===== config.mk =====
export PLATFORM = asap7
export DESIGN_NAME = register_file_board
export DESIGN_NICKNAME = d
export VERILOG_FILES = /design/src/rtl/regfile_pkg.sv /design/src/rtl/regfile_bank.sv /design/src/rtl/register_file_board.sv
export SDC_FILE = /design/constraint.sdc
export NUM_CORES = 1
export LEC_CHECK = 0
export BUFFER_PORTS_ARGS = -buffer_cell BUFx2_ASAP7_75t_R
export CAP_MARGIN = 10
export CELL_PAD_IN_SITES_DETAIL_PLACEMENT = 1
export CELL_PAD_IN_SITES_GLOBAL_PLACEMENT = 1
export CORE_MARGIN = 2
export CORE_UTILIZATION = 45
export CORNER = TC
export CTS_BUF_LIST = BUFx8_ASAP7_75t_R
export CTS_CLUSTER_DIAMETER = 30
export DETAILED_ROUTE_END_ITERATION = 10
export PLACE_DENSITY = 0.88
export SYNTH_ARGS = -nofsm -noshare
export SYNTH_HDL_FRONTEND = slang
export SYNTH_HIERARCHICAL = 1
export SYNTH_MINIMUM_KEEP_SIZE = 0
export SYNTH_SLANG_ARGS = --single-unit
export TNS_END_PERCENT = 30

===== constraint.sdc =====
# times in ps, capacitances in fF
create_clock -name clk -period 290 [get_ports clk]
set_input_delay 87 -clock clk [delete_from_list [all_inputs] [get_ports clk]]
set_output_delay 87 -clock clk [all_outputs]
set_load 3 [all_outputs]

===== src/rtl/regfile_pkg.sv =====
// Shared types and constants for the register file board.
// Index type is sized for the default 8-register configuration.
package regfile_pkg;

   localparam int unsigned DEF_NUM_REGS = 8;
   localparam int unsigned ZERO_IDX     = 0;

   typedef logic [$clog2(DEF_NUM_REGS)-1:0] reg_index_t;

   typedef enum logic {
      IDLE  = 1'b0,
      CLEAR = 1'b1
   } regfile_state_t;

endpackage


===== src/rtl/regfile_bank.sv =====
// One bank of general registers: a single write port, two combinational
// read ports, and register 0 forced to read zero.
module regfile_bank
   import regfile_pkg::*;
#(
   parameter int unsigned NUM_REGS = 8,
   parameter int unsigned WIDTH    = 16,
   localparam int unsigned IW      = $clog2(NUM_REGS)
) (
   input  logic             clk,
   input  logic             reset,
   input  logic             we_i,
   input  logic [IW-1:0]    waddr_i,
   input  logic [WIDTH-1:0] wdata_i,
   input  logic [IW-1:0]    ra_addr_i,
   input  logic [IW-1:0]    rb_addr_i,
   output logic [WIDTH-1:0] ra_data_o,
   output logic [WIDTH-1:0] rb_data_o
);

   logic [WIDTH-1:0] mem_q [NUM_REGS];

   always_ff @(posedge clk) begin
      if (reset) begin
         for (int i = 0; i < NUM_REGS; i++) mem_q[i] <= '0;
      end else if (we_i && (waddr_i != IW'(ZERO_IDX))) begin
         mem_q[waddr_i] <= wdata_i;
      end
   end

   assign ra_data_o = (ra_addr_i == IW'(ZERO_IDX)) ? '0 : mem_q[ra_addr_i];
   assign rb_data_o = (rb_addr_i == IW'(ZERO_IDX)) ? '0 : mem_q[rb_addr_i];

endmodule


===== src/rtl/register_file_board.sv =====
// Register file feeding the ALU board: registered A/B operands, write-through
// forwarding and a sequenced bulk clear. REGFILE_BANKS_EN adds a second bank.
module register_file_board
   import regfile_pkg::*;
#(
   parameter int unsigned NUM_REGS = 8,
   parameter int unsigned WIDTH    = 16,
   localparam int unsigned IW      = $clog2(NUM_REGS)
) (
   input  logic             clk,
   input  logic             reset,
   input  logic [IW-1:0]    a_sel,
   input  logic [IW-1:0]    b_sel,
   input  logic             read_en,
   output logic [WIDTH-1:0] a,
   output logic [WIDTH-1:0] b,
   input  logic [IW-1:0]    write_sel,
   input  logic             write_en,
   input  logic [WIDTH-1:0] d_in,
   input  logic             clear_req,
   output logic             busy,
   input  logic             bank_sel
);

   regfile_state_t   state_q, state_d;
   logic [IW-1:0]    cnt_q, cnt_d;
   logic [WIDTH-1:0] a_q, a_d, b_q, b_d;
   logic [WIDTH-1:0] rd_a, rd_b;
   logic             wr_en;
   logic [IW-1:0]    wr_addr;
   logic [WIDTH-1:0] wr_data;

   assign busy = (state_q == CLEAR);

   always_comb begin
      state_d = state_q;
      cnt_d   = cnt_q;
      case (state_q)
         IDLE: begin
            if (clear_req) begin
               state_d = CLEAR;
               cnt_d   = IW'(1);
            end
         end
         CLEAR: begin
            if (cnt_q == IW'(NUM_REGS - 1)) state_d = IDLE;
            else                            cnt_d   = cnt_q + IW'(1);
         end
         default: state_d = IDLE;
      endcase
   end

   always_ff @(posedge clk) begin
      if (reset) begin
         state_q <= IDLE;
         cnt_q   <= '0;
      end else begin
         state_q <= state_d;
         cnt_q   <= cnt_d;
      end
   end

   // While clearing, the single write port is stolen by the clear sequencer.
   always_comb begin
      wr_en   = busy ? 1'b1  : write_en;
      wr_addr = busy ? cnt_q : write_sel;
      wr_data = busy ? '0    : d_in;
   end

`ifdef REGFILE_BANKS_EN
   logic             clr_bank_q, clr_bank_d;
   logic             wr_bank;
   logic [WIDTH-1:0] rd_a0, rd_b0, rd_a1, rd_b1;

   assign clr_bank_d = (state_q == IDLE && clear_req) ? bank_sel : clr_bank_q;
   assign wr_bank    = busy ? clr_bank_q : bank_sel;

   always_ff @(posedge clk) begin
      if (reset) clr_bank_q <= 1'b0;
      else       clr_bank_q <= clr_bank_d;
   end

   regfile_bank #(.NUM_REGS(NUM_REGS), .WIDTH(WIDTH)) u_bank0 (
      .clk(clk), .reset(reset),
      .we_i(wr_en && !wr_bank), .waddr_i(wr_addr), .wdata_i(wr_data),
      .ra_addr_i(a_sel), .rb_addr_i(b_sel),
      .ra_data_o(rd_a0), .rb_data_o(rd_b0)
   );

   regfile_bank #(.NUM_REGS(NUM_REGS), .WIDTH(WIDTH)) u_bank1 (
      .clk(clk), .reset(reset),
      .we_i(wr_en && wr_bank), .waddr_i(wr_addr), .wdata_i(wr_data),
      .ra_addr_i(a_sel), .rb_addr_i(b_sel),
      .ra_data_o(rd_a1), .rb_data_o(rd_b1)
   );

   assign rd_a = bank_sel ? rd_a1 : rd_a0;
   assign rd_b = bank_sel ? rd_b1 : rd_b0;
`else
   logic unused_bank_sel;
   assign unused_bank_sel = bank_sel;

   regfile_bank #(.NUM_REGS(NUM_REGS), .WIDTH(WIDTH)) u_bank0 (
      .clk(clk), .reset(reset),
      .we_i(wr_en), .waddr_i(wr_addr), .wdata_i(wr_data),
      .ra_addr_i(a_sel), .rb_addr_i(b_sel),
      .ra_data_o(rd_a), .rb_data_o(rd_b)
   );
`endif

   // A same-cycle write to the selected register bypasses the array.
   always_comb begin
      a_d = rd_a;
      b_d = rd_b;
      if (write_en && (a_sel == write_sel) && (a_sel != IW'(ZERO_IDX))) a_d = d_in;
      if (write_en && (b_sel == write_sel) && (b_sel != IW'(ZERO_IDX))) b_d = d_in;
   end

   always_ff @(posedge clk) begin
      if (reset) begin
         a_q <= '0;
         b_q <= '0;
      end else if (read_en && !busy) begin
         a_q <= a_d;
         b_q <= b_d;
      end
   end

   assign a = a_q;
   assign b = b_q;

endmodule


==> results of run 1 <==
==> registers in the layout, summed over array words and instances, names as in the netlist <==
signal	flops
a	16
u_bank0/mem_q	112
b	16
busy	1
cnt_q	3
==> logic make-up after synthesis <==
kind of cell	after synthesis
AO/OA/AOI/OAI	462
AND/OR/NAND/NOR	219
buffers and inverters	209
flip-flops	148
XOR/XNOR	4
==> power by group through the flow <==
stage	combinational (mW)	sequential, mW	clock [mW]
finish	0.358	0.694	0.460
global route	0.372	0.696	0.481
CTS	0.355	0.695	0.462
detailed placement	0.350	0.715	0
global placement	0.346	0.714	0
floorplan	0.284	0.712	0
==> area by class of cell <==
class	instances	area [µm²]
fill	1910	141
multi-input combinational	685	74.1
sequential	148	43.2
timing repair buffer	139	14.0
inverter	108	4.81
tap	124	3.62
clock buffer	17	2.97
clock inverter	15	1.12
==> cells in the mapped netlist <==
cell type  count
XNOR2x1        2
INVx2          2
AO21x1        68
OA211x2       36
OR2x2          1
INVx1        106
OA21x2       177
NAND3x2        2
XNOR2x2        2
AND2x2        18
OR5x1          5
BUFx4f         3
NOR2x1        53
OAI21x1      115
OR3x1          2
DFFHQNx1     148
OR4x1          3
AOI21x1        2
BUFx2         64
NAND2x1      102
OA222x2       32
BUFx3         17
AND3x1         1
BUFx6f        12
BUFx12f        5
AND4x1        32
AOI211x1      32
==> final timing paths <==
kind	from	end	slack (ps)	depth (start not counted)
max	cnt_q[1]	u_bank0/mem_q[1][0]	-5	6
max reg2reg	cnt_q[1]	u_bank0/mem_q[1][0]	-5	6
min reg2reg	u_bank0/mem_q[1][13]	u_bank0/mem_q[1][13]	67	2
min	reset	u_bank0/mem_q[7][15]	55	3
==> layer usage <==
layer / global-route usage, % / share of wire, % / vias up / wire [µm]
M5: 1.55 / 1.5 / 0 / 49
M6: 0 / 0 / 0 / 0
M4: 1.62 / 9.1 / 47 / 291
M1: - / - / 3753 / -
M3: 19.1 / 52 / 526 / 1660
M2: 19.5 / 38 / 5493 / 1210
M7: 0 / 0 / - / 0
==> what timing repair did <==
item                                    CTS  global route
gates resized for setup                   8             7
endpoints found under the setup margin   30            87
setup buffers                             1             0
pin swaps                                 2             3
cloned                                    3             1
==> through the flow <==
stage | instances | total power, mW | utilization, % | setup WS, ps
final | 1236 | 1.51 | 50.5 | -5.48
after global routing | 1236 | 1.55 | 50.5 | -10.4
after CTS | 1235 | 1.51 | 50.4 | -0.201
after detailed placement | 1199 | 1.07 | 48.8 | -26.3
after global placement | 1199 | 1.06 | 48.8 | -21.3
after floorplan | 1042 | 0.996 | - | -2.04
==> worst register-to-register path: stages (launching register included) <==
cell and delay [ps]:
DFFHQNx1 80, NOR2x2 20, AO21x2 35, OR5x1 64
BUFx5 46, OAI21x1 13, OA21x2 25
==> impl_metrics.py, run 1 <==
metrics = {
    "run_status": {
        "violations": "negative setup slack",
        "status": "finished with violations",
    },
    "synthesis": {
        "seq_area_frac_synth_pct": 32.8,
        "synthTopCellsByArea": "DFFHQNx1 33%, OA21x2 14%, OAI21x1 10%, NAND2x1 6.8%, AO21x1 4.5%",
        "synth_top_area_share_pct": 32.8,
        "synth_comb_area_leader": "compound AO/OA/AOI/OAI gates",
        "synthCells": 1042,
        "synth_compound_area_share_pct": 40.4,
        "synthXorXnorAreaFrac_pct": 0.510,
        "yosysWarnings": 33,
        "yosys.area.top_type": "DFFHQNx1",
        "synth_seq_cells": 148,
        "synthSimpleGateAreaFrac_pct": 15.4,
        "synth_cell_type_count": 27,
        "syn-num-nets": 1073,
        "synth_fa_ha_area_share_pct": 0,
        "syn_area_um2": 131,
        "syn_area_per_cell_um2": 0.126,
    },
    "floorplanning": {
        "die_h_um": 21.1,
        "start_util_pct": 46.2,
        "die_area_um2": 445,
        "io_pins": 64,
        "fp-row-count": 62,
        "die_x_um": 21.1,
        "core_um2": 285,
    },
    "critical_path": {
        "slowest_stage": "DFFHQNx1",
        "worstSetupEndpointType": "flop",
        "crit_path_cell_trace": "NOR2x2 > AO21x2 > OR5x1 > BUFx5 > OAI21x1 > OA21x2",
        "cp_top_family": "simple AND/OR/NAND/NOR gates",
        "cp.required_ps": 342,
        "cp_num_buf_inv": 1,
        "crit_fanout": 15,
        "worst_path_largest_cell_delay_ps": 80,
        "cp-start-kind": "flop",
        "path_class": "flop to flop",
        "timing.critical_path.arrival_ps": 347,
    },
    "pwr": {
        "switching_share_pct": 30.8,
        "p_int_mw": 1.05,
        "p_per_area_nw_per_um2": 10500,
        "p_comb_share_pct": 23.7,
        "p_sw_mw": 0.466,
        "peakVddDrop_uv": 4070,
        "p_leak_nw": 133,
        "pwr-share-clk_pct": 30.4,
        "p_seq_share_pct": 45.9,
    },
    "clock_tree": {
        "cts_made_buffers": 17,
        "htreeDepth": 4,
        "cts_hold_buf": 0,
        "clk_pin_slew_worst_paths_ps": 18,
        "clock_path_buffers": 2,
        "clk_latency_ps": 66,
        "root_buffer": "BUFx8",
        "cts_sinks": 148,
        "cts_tree": "built",
    },
    "timing": {
        "min_period_over_period_pct": 102,
        "finalMaxSlewViolations": 0,
        "hold_slack_ps": 55.3,
        "period_needed_ps": 295,
        "max_freq_ghz": 3.38,
        "layout_setup_ws_ps": -5.48,
        "rsz0062_at_grt": "yes",
        "worst_slew_pin_slew_ps": 252,
        "relSlewSlack_pct": 21.2,
        "fin_skew_ps": 4.87,
        "finalSetupViolations": 39,
        "setup_tns_ps": -102,
        "final_hold_viol_count": 0,
    },
    "flow_run": {
        "cap_violations": 0,
    },
    "cells_and_area": {
        "nNetsFinal": 1130,
        "drive_gt1_share_pct": 40.2,
        "fin_area_um2": 144,
        "layout_common_cells": "177 x OA21x2, 148 x DFFHQNx1, 115 x OAI21x1",
        "area_delta_synth_final_pct": 9.44,
        "final_common_cell": "OA21x2",
        "diodes": 0,
    },
    "routing": {
        "routed_wl_mm": 3.21,
        "ant_nets": 0,
        "drt_iter0_markers": 186,
        "post_drt_via_cell_ratio": 7.94,
        "wl_per_cell_um": 2.60,
        "drc_errors": 0,
        "drt-pass1-iter-count": 4,
        "via_count": 9819,
    },
    "global_route": {
        "overflow": 0,
        "grt_pass1_wl_mm": 4.90,
        "first_global_vias": 9078,
        "grt_max_degree": 114,
        "track_usage_pct": 8.72,
    },
    "placed_design": {
        "place.gp.congestion": 0.566,
        "port_buffers": 62,
        "hpwl_mm": 2.19,
        "dpl_cell_area_um2": 139,
    },
    "worst_hold_path": {
        "hold_path_class": "input port to flop",
    },
}
Note: power is estimated with default switching activity, not from simulation.
==> run 2, diff against run 1 <==
--- a/config.mk
+++ b/config.mk
@@ -10,12 +10,12 @@
 export CELL_PAD_IN_SITES_DETAIL_PLACEMENT = 1
 export CELL_PAD_IN_SITES_GLOBAL_PLACEMENT = 1
 export CORE_MARGIN = 2
-export CORE_UTILIZATION = 45
+export CORE_UTILIZATION = 40
 export CORNER = TC
 export CTS_BUF_LIST = BUFx8_ASAP7_75t_R
 export CTS_CLUSTER_DIAMETER = 30
 export DETAILED_ROUTE_END_ITERATION = 10
-export PLACE_DENSITY = 0.88
+export PLACE_DENSITY = 0.8
 export SYNTH_ARGS = -nofsm -noshare
 export SYNTH_HDL_FRONTEND = slang
 export SYNTH_HIERARCHICAL = 1
==> run 2 against run 1 <==
  * Critical path type unchanged
  * Power grew 3.0%
  * Global-route usage shrank 1.1 points
  * Clock power grew 11%
  * Wire length shrank 3.1%
  * Largest power group unchanged
  * Combinational power shrank 2%
  * The flow still finishes with violations (negative setup slack)
==> impl_metrics.py, run 2 (synthesized netlist as in run 1, its figures left out) <==
metrics = {
    "pwr": {
        "p_per_area_nw_per_um2": 10800,
        "pwr-share-clk_pct": 32.8,
        "p_sw_mw": 0.476,
        "p_seq_share_pct": 44.5,
        "switching_share_pct": 30.6,
        "peakVddDrop_uv": 3600,
        "p_comb_share_pct": 22.6,
        "p_leak_nw": 132,
        "p_int_mw": 1.08,
        "power.total_mw": 1.56,
    },
    "critical_path": {
        "cp_num_buf_inv": 3,
        "cp_top_family": "simple AND/OR/NAND/NOR gates",
        "path_common_cell": "BUFx6f",
        "path_class": "flop to flop",
        "crit_path_cell_trace": "BUFx6f > NOR2x2 > AO21x2 > INVx2 > OR5x2 > BUFx6f > OAI21x1 > OA21x2",
        "slowest_stage": "OR5x2",
        "worst_path_largest_cell_delay_ps": 72,
        "cp.required_ps": 341,
        "crit_fanout": 8,
        "cp-start-kind": "flop",
        "worstSetupEndpointType": "flop",
        "timing.critical_path.arrival_ps": 352,
    },
    "placed_design": {
        "place.gp.congestion": 0.558,
        "port_buffers": 62,
        "hpwl_mm": 2.16,
        "post-place-ws_ps": -30.8,
        "dpl_cell_area_um2": 138,
    },
    "cells_and_area": {
        "multiInputGateArea_um2": 74.1,
        "layout.area.seq_um2": 43.2,
        "final_common_cell": "OA21x2",
        "area_delta_synth_final_pct": 9.72,
        "top_register": "u_bank0/mem_q",
        "largest_register_ffs": 112,
        "fin_area_um2": 144,
        "nNetsFinal": 1115,
        "layout_common_cells": "177 x OA21x2, 148 x DFFHQNx1, 115 x OAI21x1",
        "drive_gt1_share_pct": 39.6,
        "diodes": 0,
        "fillers": 1980,
        "fin_util_pct": 44.9,
    },
    "run_status": {
        "status": "finished with violations",
        "violations": "negative setup slack",
    },
    "clock_tree": {
        "clk_latency_ps": 64,
        "cts_hold_buf": 0,
        "cts_sinks": 148,
        "clk_pin_slew_worst_paths_ps": 18,
        "cts_made_buffers": 17,
        "clock_path_buffers": 2,
        "htreeDepth": 4,
        "cts_tree": "built",
        "root_buffer": "BUFx8",
    },
    "global_route": {
        "overflow": 0,
        "first_global_vias": 8831,
        "grt_max_degree": 115,
        "track_usage_pct": 7.61,
        "grt_pass1_wl_mm": 4.77,
    },
    "timing": {
        "period_needed_ps": 301,
        "max_freq_ghz": 3.33,
        "finalSetupViolations": 38,
        "hold_slack_ps": 56.4,
        "worst_slew_pin_slew_ps": 229,
        "min_period_over_period_pct": 104,
        "rsz0062_at_grt": "yes",
        "fin_skew_ps": 4.57,
        "final_hold_viol_count": 0,
        "relSlewSlack_pct": 28.3,
        "layout_setup_ws_ps": -10.7,
        "finalMaxSlewViolations": 0,
    },
    "routing": {
        "drt_iter0_markers": 193,
        "wl_per_cell_um": 2.53,
        "drt-pass1-iter-count": 4,
        "post_drt_via_cell_ratio": 7.71,
        "routed_wl_mm": 3.11,
        "ant_nets": 0,
        "via_count": 9473,
        "drc_errors": 0,
    },
    "floorplanning": {
        "die_x_um": 22.1,
        "die_h_um": 22.1,
        "die_area_um2": 490,
        "core_um2": 321,
        "io_pins": 64,
        "start_util_pct": 40.9,
        "fp-row-count": 66,
    },
    "flow_run": {
        "cap_violations": 0,
    },
    "worst_hold_path": {
        "hold_path_class": "input port to flop",
    },
}
-- run 2: worst min-delay path, cell delays in order --
cell and delay (ps):
BUFx2 18, AO21x1 21, AOI21x1 9
-- run 2: repair_timing --
item / in CTS / in global routing
pin swaps: 1 / 7
gates resized for setup: 8 / 6
endpoints found under the setup margin: 52 / 65
gates cloned: 2 / 1
setup buffers: 0 / 1
-- run 2: area by class of cell --
cell class              instances  area share [%]
multi-input cells             685            51.4
flip-flops and latches        148            29.9
repair buffers                124            9.00
inverters                     108            3.34
well taps                     132            2.67
clock buffers                  20            2.43
clock inverters                12            1.23
-- run 2: final timing paths --
path	slack [ps]	depth (start not counted)	start	to
max	-11	8	busy	u_bank0/mem_q[5][9]
min	56	3	clear_req	cnt_q[2]
max reg2reg	-11	8	busy	u_bank0/mem_q[5][9]
min reg2reg	67	2	u_bank0/mem_q[2][9]	u_bank0/mem_q[2][9]
-- run 2: power groups by stage --
stage / registers, mW / logic, mW / clock network (mW)
final: 0.693 / 0.352 / 0.511
after global routing: 0.695 / 0.368 / 0.536
after CTS: 0.694 / 0.351 / 0.516
after detailed placement: 0.715 / 0.348 / 0
after global placement: 0.714 / 0.344 / 0
after floorplan: 0.712 / 0.284 / 0
-- run 2: through the flow --
stage / TNS (ps) / instances
final: -145 / 1229
after global routing: -467 / 1229
after CTS: -39.8 / 1227
after detailed placement: -2740 / 1193
after global placement: -2286 / 1193
after floorplan: -20.0 / 1042
-- run 2: per-layer routing --
metal	GRT usage (%)	wire, µm	vias up	share of wire, %
M2	17.5	1300	5365	42
M6	0	0	2	0
M4	1.71	192	37	6.2
M1	-	-	3724	-
M5	1.26	41	2	1.3
M7	0	0	-	0
M3	16.2	1580	343	51
